--- config.mk ---
export PLATFORM = ihp-sg13g2
export DESIGN_NAME = my_pe_ctrl_flat
export DESIGN_NICKNAME = d
export VERILOG_FILES = /design/src/rtl/my_pe_ctrl_if.sv /design/src/rtl/my_pe_ctrl.sv /design/src/flat_wrapper.sv
export SDC_FILE = /design/constraint.sdc
export NUM_CORES = 1
export LEC_CHECK = 0
export ABC_AREA = 1
export BUFFER_PORTS_ARGS = -buffer_cell sg13g2_buf_4
export CORE_UTILIZATION = 45
export CTS_CLUSTER_SIZE = 7
export DETAILED_ROUTE_END_ITERATION = 12
export HOLD_SLACK_MARGIN = 0.02
export MAX_ROUTING_LAYER = Metal4
export PLACE_DENSITY = 0.72
export SLEW_MARGIN = 20
export SYNTH_ARGS = -nofsm -noshare
export SYNTH_HDL_FRONTEND = slang
export SYNTH_SLANG_ARGS = --single-unit
--- constraint.sdc ---
create_clock -name aclk -period 2.4 [get_ports aclk]
set_input_delay 0.24 -clock aclk [delete_from_list [all_inputs] [get_ports aclk]]
set_output_delay 0.24 -clock aclk [all_outputs]
set_load 0.1 [all_outputs]
--- src/rtl/my_pe_ctrl_if.sv ---
// my_pe_ctrl_if: bundles the host-side streams and the PE-side bus of my_pe_ctrl.
//
// Parameters:
//   SIZE        data width of A, B and the result
//   L_RAM_SIZE  PE RAM address width
//
// Modports:
//   master  the controller (drives ready/result/status and every PE input)
//   slave   the environment (host streams plus the PE instance)
//
// Signals:
//   start, b_data/b_valid/b_ready, a_data/a_valid/a_ready   host side
//   res_data/res_valid, busy, err                           result/status
//   pe_aresetn, pe_din, pe_addr, pe_we, pe_ain, pe_valid    to PE
//   pe_dvalid, pe_dout                                      from PE
interface my_pe_ctrl_if #(
    parameter int unsigned SIZE       = 8,
    parameter int unsigned L_RAM_SIZE = 3
);
    logic                  start;
    logic [SIZE-1:0]       b_data;
    logic                  b_valid;
    logic                  b_ready;
    logic [SIZE-1:0]       a_data;
    logic                  a_valid;
    logic                  a_ready;
    logic [SIZE-1:0]       res_data;
    logic                  res_valid;
    logic                  busy;
    logic                  err;
    logic                  pe_aresetn;
    logic [SIZE-1:0]       pe_din;
    logic [L_RAM_SIZE-1:0] pe_addr;
    logic                  pe_we;
    logic [SIZE-1:0]       pe_ain;
    logic                  pe_valid;
    logic                  pe_dvalid;
    logic [SIZE-1:0]       pe_dout;

    modport master (
        input  start, b_data, b_valid, a_data, a_valid, pe_dvalid, pe_dout,
        output b_ready, a_ready, res_data, res_valid, busy, err,
               pe_aresetn, pe_din, pe_addr, pe_we, pe_ain, pe_valid
    );

    modport slave (
        output start, b_data, b_valid, a_data, a_valid, pe_dvalid, pe_dout,
        input  b_ready, a_ready, res_data, res_valid, busy, err,
               pe_aresetn, pe_din, pe_addr, pe_we, pe_ain, pe_valid
    );
endinterface

--- src/rtl/my_pe_ctrl.sv ---
// my_pe_ctrl: initiator-side sequencer for a PE with local RAM and a MAC datapath.
// Loads vector B into the PE RAM, then streams vector A one element at a time
// through the PE valid/dvalid handshake and returns the final dot product.
//
// Ports:
//   aclk    clock
//   areset  synchronous active-high reset
//   bus     my_pe_ctrl_if.master (host streams, result/status, PE bus)
//
// Optional feature: define PE_CTRL_TIMEOUT_EN to enable a pe_dvalid watchdog of
// TIMEOUT_CYC cycles that sets the sticky err flag and ends the job with
// res_data = 0. Without it, err is tied 0 and WAIT waits indefinitely.
module my_pe_ctrl #(
    parameter int unsigned SIZE        = 8,
    parameter int unsigned L_RAM_SIZE  = 3,
    parameter int unsigned TIMEOUT_CYC = 64
) (
    input  logic         aclk,
    input  logic         areset,
    my_pe_ctrl_if.master bus
);
    localparam logic [2:0] S_IDLE    = 3'd0;
    localparam logic [2:0] S_CLR     = 3'd1;
    localparam logic [2:0] S_LOAD    = 3'd2;
    localparam logic [2:0] S_FETCH_A = 3'd3;
    localparam logic [2:0] S_RD      = 3'd4;
    localparam logic [2:0] S_ISSUE   = 3'd5;
    localparam logic [2:0] S_WAIT    = 3'd6;
    localparam logic [2:0] S_DONE    = 3'd7;

    localparam logic [L_RAM_SIZE-1:0] K_LAST = {L_RAM_SIZE{1'b1}};

    logic [2:0]            state_q, state_d;
    logic [L_RAM_SIZE-1:0] k_q, k_d;
    logic [L_RAM_SIZE-1:0] pe_addr_q, pe_addr_d;
    logic [SIZE-1:0]       pe_din_q, pe_din_d;
    logic [SIZE-1:0]       pe_ain_q, pe_ain_d;
    logic [SIZE-1:0]       res_data_q, res_data_d;
    logic                  pe_aresetn_q, pe_aresetn_d;
    logic                  pe_we_q, pe_we_d;
    logic                  pe_valid_q, pe_valid_d;
    logic                  b_ready_q, b_ready_d;
    logic                  a_ready_q, a_ready_d;
    logic                  res_valid_q, res_valid_d;
    logic                  busy_q, busy_d;

`ifdef PE_CTRL_TIMEOUT_EN
    localparam int unsigned TMO_W = (TIMEOUT_CYC > 2) ? $clog2(TIMEOUT_CYC) : 1;
    // ISSUE occupies one cycle and DONE follows the last WAIT cycle, so WAIT
    // lasts TIMEOUT_CYC-1 cycles and DONE lands TIMEOUT_CYC cycles after ISSUE.
    localparam logic [TMO_W-1:0] TMO_LAST = TMO_W'(TIMEOUT_CYC - 2);
    logic [TMO_W-1:0] tmo_q, tmo_d;
    logic             err_q, err_d;
`else
    logic unused_tmo_cfg;
    assign unused_tmo_cfg = ^TIMEOUT_CYC;
`endif

    always_comb begin
        state_d     = state_q;
        k_d         = k_q;
        pe_addr_d   = pe_addr_q;
        pe_din_d    = pe_din_q;
        pe_ain_d    = pe_ain_q;
        res_data_d  = res_data_q;
        b_ready_d   = b_ready_q;
        a_ready_d   = a_ready_q;
        pe_we_d     = 1'b0;
        pe_valid_d  = 1'b0;
        res_valid_d = 1'b0;
`ifdef PE_CTRL_TIMEOUT_EN
        tmo_d       = tmo_q;
        err_d       = err_q;
`endif
        case (state_q)
            S_IDLE: begin
                if (bus.start) begin
                    state_d = S_CLR;
`ifdef PE_CTRL_TIMEOUT_EN
                    err_d   = 1'b0;
`endif
                end
            end
            S_CLR: begin
                k_d       = '0;
                b_ready_d = 1'b1;
                state_d   = S_LOAD;
            end
            S_LOAD: begin
                // b_ready low inside LOAD means the last write is on the bus now.
                if (!b_ready_q) begin
                    a_ready_d = 1'b1;
                    state_d   = S_FETCH_A;
                end else if (bus.b_valid) begin
                    pe_we_d   = 1'b1;
                    pe_addr_d = k_q;
                    pe_din_d  = bus.b_data;
                    k_d       = k_q + 1'b1;
                    if (k_q == K_LAST) begin
                        b_ready_d = 1'b0;
                    end
                end
            end
            S_FETCH_A: begin
                if (bus.a_valid && a_ready_q) begin
                    pe_ain_d  = bus.a_data;
                    pe_addr_d = k_q;
                    a_ready_d = 1'b0;
                    state_d   = S_RD;
                end
            end
            S_RD: begin
                pe_valid_d = 1'b1;
                state_d    = S_ISSUE;
            end
            S_ISSUE: begin
                state_d = S_WAIT;
`ifdef PE_CTRL_TIMEOUT_EN
                tmo_d   = '0;
`endif
            end
            S_WAIT: begin
                if (bus.pe_dvalid) begin
                    if (k_q == K_LAST) begin
                        res_data_d  = bus.pe_dout;
                        res_valid_d = 1'b1;
                        k_d         = '0;
                        state_d     = S_DONE;
                    end else begin
                        k_d       = k_q + 1'b1;
                        a_ready_d = 1'b1;
                        state_d   = S_FETCH_A;
                    end
                end
`ifdef PE_CTRL_TIMEOUT_EN
                else if (tmo_q == TMO_LAST) begin
                    err_d       = 1'b1;
                    res_data_d  = '0;
                    res_valid_d = 1'b1;
                    k_d         = '0;
                    state_d     = S_DONE;
                end else begin
                    tmo_d = tmo_q + 1'b1;
                end
`endif
            end
            S_DONE: begin
                state_d = S_IDLE;
            end
            default: begin
                state_d = S_IDLE;
            end
        endcase
        pe_aresetn_d = (state_d != S_CLR);
        busy_d       = (state_d != S_IDLE);
    end

    always_ff @(posedge aclk) begin
        if (areset) begin
            state_q      <= S_IDLE;
            k_q          <= '0;
            pe_addr_q    <= '0;
            pe_din_q     <= '0;
            pe_ain_q     <= '0;
            res_data_q   <= '0;
            pe_aresetn_q <= 1'b0;
            pe_we_q      <= 1'b0;
            pe_valid_q   <= 1'b0;
            b_ready_q    <= 1'b0;
            a_ready_q    <= 1'b0;
            res_valid_q  <= 1'b0;
            busy_q       <= 1'b0;
`ifdef PE_CTRL_TIMEOUT_EN
            tmo_q        <= '0;
            err_q        <= 1'b0;
`endif
        end else begin
            state_q      <= state_d;
            k_q          <= k_d;
            pe_addr_q    <= pe_addr_d;
            pe_din_q     <= pe_din_d;
            pe_ain_q     <= pe_ain_d;
            res_data_q   <= res_data_d;
            pe_aresetn_q <= pe_aresetn_d;
            pe_we_q      <= pe_we_d;
            pe_valid_q   <= pe_valid_d;
            b_ready_q    <= b_ready_d;
            a_ready_q    <= a_ready_d;
            res_valid_q  <= res_valid_d;
            busy_q       <= busy_d;
`ifdef PE_CTRL_TIMEOUT_EN
            tmo_q        <= tmo_d;
            err_q        <= err_d;
`endif
        end
    end

    assign bus.b_ready    = b_ready_q;
    assign bus.a_ready    = a_ready_q;
    assign bus.res_data   = res_data_q;
    assign bus.res_valid  = res_valid_q;
    assign bus.busy       = busy_q;
    assign bus.pe_aresetn = pe_aresetn_q;
    assign bus.pe_din     = pe_din_q;
    assign bus.pe_addr    = pe_addr_q;
    assign bus.pe_we      = pe_we_q;
    assign bus.pe_ain     = pe_ain_q;
    assign bus.pe_valid   = pe_valid_q;
`ifdef PE_CTRL_TIMEOUT_EN
    assign bus.err        = err_q;
`else
    assign bus.err        = 1'b0;
`endif
endmodule

--- src/flat_wrapper.sv ---
// flat-port wrapper written by rule: the top's interface ports become plain ports
module my_pe_ctrl_flat 
#(
    parameter int unsigned SIZE        = 8,
    parameter int unsigned L_RAM_SIZE  = 3,
    parameter int unsigned TIMEOUT_CYC = 64
)
  (aclk, areset, bus_start, bus_b_data, bus_b_valid, bus_a_data, bus_a_valid, bus_pe_dvalid, bus_pe_dout, bus_b_ready, bus_a_ready, bus_res_data, bus_res_valid, bus_busy, bus_err, bus_pe_aresetn, bus_pe_din, bus_pe_addr, bus_pe_we, bus_pe_ain, bus_pe_valid);
  my_pe_ctrl_if #(.SIZE(SIZE), .L_RAM_SIZE(L_RAM_SIZE)) bus_i ();
  input  logic aclk;
  input  logic areset;
  input wire logic [$bits(bus_i.start)-1:0] bus_start;
  input wire logic [$bits(bus_i.b_data)-1:0] bus_b_data;
  input wire logic [$bits(bus_i.b_valid)-1:0] bus_b_valid;
  input wire logic [$bits(bus_i.a_data)-1:0] bus_a_data;
  input wire logic [$bits(bus_i.a_valid)-1:0] bus_a_valid;
  input wire logic [$bits(bus_i.pe_dvalid)-1:0] bus_pe_dvalid;
  input wire logic [$bits(bus_i.pe_dout)-1:0] bus_pe_dout;
  output wire logic [$bits(bus_i.b_ready)-1:0] bus_b_ready;
  output wire logic [$bits(bus_i.a_ready)-1:0] bus_a_ready;
  output wire logic [$bits(bus_i.res_data)-1:0] bus_res_data;
  output wire logic [$bits(bus_i.res_valid)-1:0] bus_res_valid;
  output wire logic [$bits(bus_i.busy)-1:0] bus_busy;
  output wire logic [$bits(bus_i.err)-1:0] bus_err;
  output wire logic [$bits(bus_i.pe_aresetn)-1:0] bus_pe_aresetn;
  output wire logic [$bits(bus_i.pe_din)-1:0] bus_pe_din;
  output wire logic [$bits(bus_i.pe_addr)-1:0] bus_pe_addr;
  output wire logic [$bits(bus_i.pe_we)-1:0] bus_pe_we;
  output wire logic [$bits(bus_i.pe_ain)-1:0] bus_pe_ain;
  output wire logic [$bits(bus_i.pe_valid)-1:0] bus_pe_valid;
  assign bus_i.start = bus_start;
  assign bus_i.b_data = bus_b_data;
  assign bus_i.b_valid = bus_b_valid;
  assign bus_i.a_data = bus_a_data;
  assign bus_i.a_valid = bus_a_valid;
  assign bus_i.pe_dvalid = bus_pe_dvalid;
  assign bus_i.pe_dout = bus_pe_dout;
  assign bus_b_ready = bus_i.b_ready;
  assign bus_a_ready = bus_i.a_ready;
  assign bus_res_data = bus_i.res_data;
  assign bus_res_valid = bus_i.res_valid;
  assign bus_busy = bus_i.busy;
  assign bus_err = bus_i.err;
  assign bus_pe_aresetn = bus_i.pe_aresetn;
  assign bus_pe_din = bus_i.pe_din;
  assign bus_pe_addr = bus_i.pe_addr;
  assign bus_pe_we = bus_i.pe_we;
  assign bus_pe_ain = bus_i.pe_ain;
  assign bus_pe_valid = bus_i.pe_valid;
  my_pe_ctrl #(.SIZE(SIZE), .L_RAM_SIZE(L_RAM_SIZE), .TIMEOUT_CYC(TIMEOUT_CYC)) u_core (.aclk(aclk), .areset(areset), .bus(bus_i));
endmodule
==> flow_metrics.env, run 1 <==
export IMPL_ys_seq_area_frac=0.557
export IMPL_grt_most_used_layer="Metal2"
export IMPL_syn_area_per_cell_um2=15.3
export IMPL_cts_resized_gates=0
export IMPL_synth_xor_area_frac=0.00826
export IMPL_antenna_cells=0
export IMPL_wl_mm=6.49
export IMPL_multi_input_area_um2=1160
export IMPL_grt_first_pass_wirelength_mm=10.7
export IMPL_hold_buffers=0
export IMPL_cp_required_ns=2.51
export IMPL_cts_max_level=3
export IMPL_synth_seq_cells=40
export IMPL_place_congestion=0.652
export IMPL_antenna_found_initial=0
export IMPL_postCtsSetupBuffers=0
export IMPL_ir_drop_v=0.00373
export IMPL_grt_ovfl_total=0
export IMPL_io_pins=65
export IMPL_grtUsageTotal=0.0888
export IMPL_setup_viol=0
export IMPL_start_kind="flop"
export IMPL_yosysWarnings=1
export IMPL_fin_hold_ws_ns=0.176
export IMPL_status="finished, final reports clean"
export IMPL_drt_iter0_markers=56
export IMPL_drt_antenna_violating_nets=0
export IMPL_clock_sinks=40
export IMPL_slew_violations=0
export IMPL_fin_skew_ns=0.00530
export IMPL_die_x_um=123
export IMPL_seqCellArea_um2=1960
export IMPL_clk_path_buf_depth=2
export IMPL_finalSetupTns_ns=0
export IMPL_drive_above_1_share=0.229
export IMPL_floorplan_initialDensity=0.460
export IMPL_synth_compound_area_frac=0.152
export IMPL_cp_end_kind="flop"
export IMPL_cts_made_buffers=9
export IMPL_hpwl_mm=5.30
export IMPL_synth_commonest_cells="40 x dfrbpq_1, 40 x inv_1, 32 x a21oi_1, 27 x nor2_1, 27 x o21ai_1"
export IMPL_fin_crit_ns=1.25
export IMPL_synth_area_um2=3520
export IMPL_synthTopCellsByArea="dfrbpq_1 56%, a21oi_1 8.3%, o21ai_1 7.0%, inv_1 6.2%, nor2_1 5.6%"
export IMPL_synth_simple_area_share=0.170
export IMPL_tritoncts="done"
export IMPL_detail_route_wl_per_cell_um=19.0
export IMPL_power_w=0.00181
export IMPL_fin_ws_ns=1.15
export IMPL_grt_max_degree=9
export IMPL_pwr_density_cell_nw_per_um2=379
export IMPL_path_clk_slew_ns=0.04
export IMPL_via_per_inst=4.82
export IMPL_grt_metal2_usage=0.164
export IMPL_crit_type="flop to flop"
export IMPL_clockRootBuffer="buf_4"
export IMPL_netlist_area_leader_share=0.557
export IMPL_min_path_type="primary input to flop"
export IMPL_synth_mux_area_frac=0
export IMPL_r2r_start="u_core.state_q[1]$_SDFF_PP0_"
export IMPL_nNetsFinal=373
export IMPL_metal3_usage=0.0987
export IMPL_first_global_vias=1755
export IMPL_finalHoldViolations=0
export IMPL_dr_pass1_iters=4
export IMPL_crit_start="u_core.state_q[1]$_SDFF_PP0_"
export IMPL_row_count=23
export IMPL_area_delta_synth_final_pct=35.8
export IMPL_clock_fmax_mhz=797
export IMPL_worst_pin_slew_ns=0.294
export IMPL_synthFlopType="dfrbpq_1"
export IMPL_core_um2=7640
export IMPL_hold_path_startpoint="areset"
export IMPL_rsz0062_at_grt="false"
export IMPL_yosysTopAreaCell="dfrbpq_1"
export IMPL_nFillCells=430
export IMPL_worstPathArrival_ns=1.36
export IMPL_post_route_period_util=0.523
export IMPL_grtUsagemetal4=0
export IMPL_drv_fanout=0
export IMPL_slew_headroom=0.883
export IMPL_synth_comb_area_leader="simple AND/OR/NAND/NOR gates"
export IMPL_drc=0
export IMPL_taps=0
export IMPL_ys_types=20
export IMPL_port_buffers=63
export IMPL_synthCells=230
export IMPL_dp_slack_ns=1.15
export IMPL_dieArea_um2=15200
export IMPL_die_h_um=123
export IMPL_worstSkewPairLatency_ns=0.23
export IMPL_cp_max_fo=8
export IMPL_p_leak_nw=203
export IMPL_cap_viol_max_count=0
export IMPL_vias=1642
## power by group
group	switching, W	internal, W	total, W
sequential	0.0000418	0.000995	0.00104
combinational	0.000337	0.000150	0.000487
clock	0.000146	0.000137	0.000284
total	0.000525	0.00128	0.00181
## critical path: stages, from the launching register on
cell and delay [ns]:
dfrbpq_1 0.28, nand2_2 0.11, nor2_2 0.09, nand3_1 0.27, buf_1 0.20, o21ai_1 0.12, a21oi_1 0.05
## per-layer routing
metal / part of all wire / routed length, um
Metal4: 0.0077 / 50
Metal5: 0 / 0
Metal2: 0.56 / 3640
Metal3: 0.43 / 2800
## final cells by class
type,count,share of cell area
multi-input combinational,136,0.244
clock buffer,9,0.0274
inverter,41,0.0479
timing repair buffer,74,0.208
tie,41,0.0623
sequential,40,0.410
## flip-flops by register name, indices dropped and copies added (netlist names)
| register | count |
|---|---|
| u_core.bus.a_ready | 1 |
| u_core.bus.res_valid | 1 |
| u_core.bus.pe_addr | 3 |
| u_core.bus.pe_ain | 8 |
| u_core.bus.b_ready | 1 |
| u_core.k_q | 3 |
| u_core.state_q | 3 |
| u_core.bus.busy | 1 |
| u_core.bus.res_data | 8 |
| u_core.bus.pe_aresetn | 1 |
| u_core.bus.pe_din | 8 |
| u_core.bus.pe_valid | 1 |
| u_core.bus.pe_we | 1 |
## final timing paths
check,cells after the start,end,slack [ns]
worst max-delay path,6,u_core.bus.pe_din[5]$_SDFFE_PP0P_,1.15
worst min-delay path,2,u_core.state_q[1]$_SDFF_PP0_,0.18
worst max register to register,6,u_core.bus.pe_din[5]$_SDFFE_PP0P_,1.15
worst min register to register,2,u_core.bus.pe_ain[1]$_SDFFE_PP0P_,0.29
## through the flow
| stage | cell area, um^2 | std cells | utilization |
|---|---|---|---|
| floorplan | 3800 | 269 | - |
| global placement | 4640 | 332 | 0.608 |
| detailed placement | 4640 | 332 | 0.608 |
| CTS | 4770 | 341 | 0.625 |
| global route | 4770 | 341 | 0.625 |
| finish | 4770 | 341 | 0.625 |
## layout by cell type (no fill, tap or decap), types with 2 or more instances in the layout
cell       n
o21ai_1   27
nor3_1     4
tiehi     40
nor2_2     2
nand2_2    3
buf_1     11
nor2b_1    2
a21oi_1   32
nor2_1    27
nand2_1   23
buf_4     72
dfrbpq_1  40
nand3_1   13
inv_1     40
## kinds of logic after synthesis
group           Yosys count
simple gates             75
xor+xnor                  2
buf+inv                  52
flops                    40
compound gates           59
other cells               2
Power figures use the tool's default switching activity.
==> run 2, diff against run 1 <==
--- a/config.mk
+++ b/config.mk
@@ -12,7 +12,7 @@
 export DETAILED_ROUTE_END_ITERATION = 12
 export HOLD_SLACK_MARGIN = 0.02
 export MAX_ROUTING_LAYER = Metal4
-export PLACE_DENSITY = 0.72
+export PLACE_DENSITY = 0.75
 export SLEW_MARGIN = 20
 export SYNTH_ARGS = -nofsm -noshare
 export SYNTH_HDL_FRONTEND = slang
==> constraint.sdc (replaced) <==
create_clock -name aclk -period 1.1 [get_ports aclk]
set_input_delay 0.11 -clock aclk [delete_from_list [all_inputs] [get_ports aclk]]
set_output_delay 0.11 -clock aclk [all_outputs]
set_load 0.1 [all_outputs]
==> flow_metrics.env, run 2 (synthesized netlist as in run 1, its figures left out) <==
export IMPL_die_h_um=123
export IMPL_cap_viol_max_count=0
export IMPL_final_common_cell="buf_4"
export IMPL_min_path_type="primary input to flop"
export IMPL_post_route_period_util=0.908
export IMPL_io_pins=65
export IMPL_cts_made_buffers=9
export IMPL_clock_sinks=40
export IMPL_clk_path_buf_depth=2
export IMPL_cp_required_ns=1.20
export IMPL_setup_viol=0
export IMPL_worst_pin_slew_ns=0.168
export IMPL_path_clk_slew_ns=0.04
export IMPL_fin_crit_ns=0.999
export IMPL_crit_top_cell="nor2_1"
export IMPL_port_buffers=63
export IMPL_clock_fmax_mhz=1000
export IMPL_grt_first_pass_wirelength_mm=10.8
export IMPL_r2r_slack_ns=0.10
export IMPL_vias=1706
export IMPL_drt_iter0_markers=85
export IMPL_dieArea_um2=15200
export IMPL_drive_above_1_share=0.252
export IMPL_place_congestion=0.677
export IMPL_cpPeakStageDelay_ns=0.22
export IMPL_slew_violations=0
export IMPL_drt_antenna_violating_nets=0
export IMPL_start_kind="flop"
export IMPL_antenna_cells=0
export IMPL_hold_buffers=0
export IMPL_grtUsagemetal4=0.000308
export IMPL_cp_max_fo=5
export IMPL_finalSetupTns_ns=0
export IMPL_grtUsageTotal=0.0890
export IMPL_clockRootBuffer="buf_4"
export IMPL_detail_route_wl_per_cell_um=18.4
export IMPL_fin_cells=361
export IMPL_final_cell_mix="74 x buf_4, 40 x inv_1, 40 x tiehi"
export IMPL_wl_mm=6.65
export IMPL_finalHoldViolations=0
export IMPL_nNetsFinal=387
export IMPL_status="finished, final reports clean"
export IMPL_power_w=0.00410
export IMPL_row_count=23
export IMPL_path_delay_family="simple AND/OR/NAND/NOR gates"
export IMPL_ir_drop_v=0.00662
export IMPL_taps=0
export IMPL_die_x_um=123
export IMPL_path_cells="buf_2, inv_1, nand2_1, nor2b_2, nand2_2, nor3_1, nor2_1, nor2_1"
export IMPL_worstPathArrival_ns=1.10
export IMPL_grt_most_used_layer="Metal2"
export IMPL_cp_end_kind="flop"
export IMPL_fin_skew_ns=0.00588
export IMPL_dr_pass1_iters=4
export IMPL_p_leak_nw=197
export IMPL_pwr_density_cell_nw_per_um2=826
export IMPL_grt_metal2_usage=0.165
export IMPL_worstSkewPairLatency_ns=0.22
export IMPL_cp_slowest_cell="dfrbpq_1"
export IMPL_antenna_found_initial=0
export IMPL_crit_buf_inv=2
export IMPL_via_per_inst=4.73
export IMPL_crit_type="flop to flop"
export IMPL_slew_headroom=0.933
export IMPL_drv_fanout=0
export IMPL_grt_ovfl_total=0
export IMPL_cts_max_level=3
export IMPL_fin_hold_ws_ns=0.0539
export IMPL_drc=0
export IMPL_core_um2=7640
export IMPL_tritoncts="done"
export IMPL_area_delta_synth_final_pct=41.1
export IMPL_placed_cells=345
export IMPL_first_global_vias=1809
export IMPL_floorplan_initialDensity=0.460
export IMPL_rsz0062_at_grt="false"
export IMPL_hpwl_mm=5.44
export IMPL_metal3_usage=0.0983
export IMPL_grt_max_degree=9
[run 2: area by class of cell]
type | count | area, um^2
clock buffer | 15 | 174
fill | 412 | 2680
tie | 41 | 298
sequential | 40 | 1970
inverter | 41 | 229
multi-input combinational | 136 | 1180
timing repair buffer | 88 | 1120
[run 2: path summary, 6_finish.rpt]
check	startpoint	endpoint	cells after the start
max reg2reg	u_core.state_q[1]$_SDFF_PP0_	u_core.k_q[0]$_SDFFE_PP0P_	8
max	u_core.state_q[1]$_SDFF_PP0_	u_core.k_q[0]$_SDFFE_PP0P_	8
min	areset	u_core.bus.pe_aresetn$_SDFF_PP0_	2
min reg2reg	u_core.bus.pe_ain[5]$_SDFFE_PP0P_	u_core.bus.pe_ain[5]$_SDFFE_PP0P_	2
[run 2: power breakdown]
part	switching, W	internal (W)
combinational	0.000788	0.000375
sequential	0.0000720	0.00218
clock	0.000324	0.000361
total	0.00118	0.00291
[run 2: through the flow]
stage	instance area (um^2)	utilization	setup slack [ns]
3_3_place_gp	4750	0.622	0.0651
2_1_floorplan	3800	-	0.116
3_5_place_dp	4750	0.622	0.0621
6_report	4960	0.650	0.101
5_1_grt	4960	0.650	0.00992
4_1_cts	4930	0.645	0.0469
[run 2: what timing repair did]
action | CTS | global route
resized for setup | 0 | 6
setup buffers | 0 | 2
endpoints found under the setup margin | 0 | 11
[run 2: per-layer routing]
layer	vias to the layer above	wire (um)
Metal2	715	3620
Metal5	-	0
Metal1	972	-
Metal4	0	95
Metal3	19	2930
==> run 3, diff against run 2 <==
==> constraint.sdc (replaced) <==
create_clock -name aclk -period 1.1 [get_ports aclk]
set_input_delay 0.165 -clock aclk [delete_from_list [all_inputs] [get_ports aclk]]
set_output_delay 0.165 -clock aclk [all_outputs]
set_load 0.1 [all_outputs]
==> flow_metrics.env, run 3 (synthesized netlist as in run 1, its figures left out) <==
export IMPL_cp_max_fo=5
export IMPL_finalHoldViolations=0
export IMPL_die_h_um=123
export IMPL_setup_viol=0
export IMPL_antenna_found_initial=0
export IMPL_cap_viol_max_count=0
export IMPL_area_delta_synth_final_pct=41.5
export IMPL_wl_mm=7.01
export IMPL_grt_first_pass_wirelength_mm=10.9
export IMPL_start_kind="flop"
export IMPL_worstPathArrival_ns=1.15
export IMPL_slew_violations=0
export IMPL_wl_metal2_mm=4.02
export IMPL_worst_pin_slew_ns=0.172
export IMPL_final_cell_mix="73 x buf_4, 40 x inv_1, 40 x tiehi"
export IMPL_hold_path_startpoint="areset"
export IMPL_slew_headroom=0.931
export IMPL_pwr_density_cell_nw_per_um2=829
export IMPL_dr_wl_metal3_mm=2.94
export IMPL_row_count=23
export IMPL_core_um2=7640
export IMPL_drv_fanout=0
export IMPL_drt_antenna_violating_nets=0
export IMPL_nFillCells=406
export IMPL_crit_top_cell="nor2_1"
export IMPL_min_path_type="primary input to flop"
export IMPL_grtUsageTotal=0.0907
export IMPL_ir_drop_v=0.00648
export IMPL_path_clk_slew_ns=0.05
export IMPL_path_cells="buf_2, inv_1, nor2_1, buf_2, nand3_1, nand2_2, nor3_1, nor2_1, nor2_1"
export IMPL_cp_end_kind="flop"
export IMPL_cts_made_buffers=9
export IMPL_fin_skew_ns=0.00688
export IMPL_vias=1696
export IMPL_seqCellArea_um2=1960
export IMPL_dr_wl_metal4_um=52
export IMPL_fin_cells=363
export IMPL_cp_slowest_cell="dfrbpq_1"
export IMPL_nNetsFinal=389
export IMPL_drive_above_1_share=0.256
export IMPL_drt_iter0_markers=92
export IMPL_multi_input_area_um2=1180
export IMPL_post_route_period_util=0.940
export IMPL_p_leak_nw=196
export IMPL_crit_buf_inv=3
export IMPL_clock_sinks=40
export IMPL_hpwl_mm=5.61
export IMPL_r2r_start="u_core.state_q[1]$_SDFF_PP0_"
export IMPL_place_congestion=0.677
export IMPL_clk_path_buf_depth=2
export IMPL_taps=0
export IMPL_io_pins=65
export IMPL_floorplan_initialDensity=0.460
export IMPL_detail_route_wl_per_cell_um=19.3
export IMPL_tritoncts="done"
export IMPL_via_per_inst=4.67
export IMPL_antenna_cells=0
export IMPL_final_common_cell="buf_4"
export IMPL_fin_area_um2=4980
export IMPL_clockRootBuffer="buf_4"
export IMPL_cts_max_level=3
export IMPL_path_delay_family="simple AND/OR/NAND/NOR gates"
export IMPL_status="finished, final reports clean"
export IMPL_port_buffers=63
export IMPL_fin_crit_ns=1.03
export IMPL_grt_ovfl_total=0
export IMPL_worstSkewPairLatency_ns=0.23
export IMPL_cpPeakStageDelay_ns=0.23
export IMPL_first_global_vias=1765
export IMPL_die_x_um=123
export IMPL_drc=0
export IMPL_cp_required_ns=1.21
export IMPL_placed_area_um2=4760
export IMPL_crit_start="u_core.state_q[1]$_SDFF_PP0_"
export IMPL_crit_type="flop to flop"
export IMPL_dieArea_um2=15200
export IMPL_dr_pass1_iters=4
export IMPL_clock_fmax_mhz=967
export IMPL_placed_cells=345
export IMPL_grt_max_degree=9
-- run 3: changes by cell type in the layout (fill, tap and decap cells not counted) --
cell      before  now
buf_4         74   73
nand2_1       22   21
nand2_2        4    5
buf_2          5    8
dfrbpq_1      37   38
dfrbpq_2       3    2
-- run 3: stage by stage --
| stage | hold slack (ns) | setup TNS (ns) | total power, W | utilization | setup WS [ns] |
|---|---|---|---|---|---|
| final | 0.104 | 0 | 0.00413 | 0.651 | 0.0655 |
| after detailed placement | 0.283 | 0 | 0.00340 | 0.623 | 0.0628 |
| after CTS | 0.0965 | 0 | 0.00409 | 0.646 | 0.0378 |
| after floorplan | 0.292 | 0 | 0.00309 | - | 0.116 |
| after global placement | 0.278 | 0 | 0.00340 | 0.623 | 0.0652 |
| after global routing | 0.0922 | -0.0775 | 0.00432 | 0.651 | -0.0223 |
-- run 3: path summary, 6_finish.rpt --
kind | end | slack [ns] | cells past startpoint
max | u_core.k_q[2]$_SDFFE_PP0P_ | 0.07 | 9
min | u_core.bus.res_valid$_SDFF_PP0_ | 0.10 | 2
min reg2reg | u_core.bus.pe_ain[5]$_SDFFE_PP0P_ | 0.29 | 2
max reg2reg | u_core.k_q[2]$_SDFFE_PP0P_ | 0.07 | 9
-- run 3: report_power, final --
part / internal, W / switching (W)
sequential: 0.00218 / 0.0000741
combinational: 0.000383 / 0.000804
clock: 0.000361 / 0.000328
-- run 3: cell type report --
cell class / instances / area share
inverter: 41 / 0.0460
sequential: 40 / 0.395
clock buffer: 15 / 0.0350
timing repair buffer: 90 / 0.228
tie: 41 / 0.0598
multi-input combinational: 136 / 0.237
-- run 3: metal layers --
layer / track usage / up-vias / share of wire
Metal1: - / 976 / -
Metal2: 0.173 / 712 / 0.57
Metal3: 0.0969 / 8 / 0.42
Metal4: 0 / 0 / 0.0074
Metal5: - / - / 0
-- run 3: timing repair --
| action | CTS | global route |
|---|---|---|
| resized for setup | 0 | 8 |
| setup buffers | 0 | 3 |
| hold buffers | 0 | 0 |
| setup endpoints to repair | 0 | 10 |
-- run 3: worst register-to-register path: stages, from the launching register on --
cell and delay, ns:
dfrbpq_1 0.23, buf_2 0.12, inv_1 0.05, nor2_1 0.10, buf_2 0.12, nand3_1 0.10, nand2_2 0.07, nor3_1 0.04
nor2_1 0.06, nor2_1 0.04
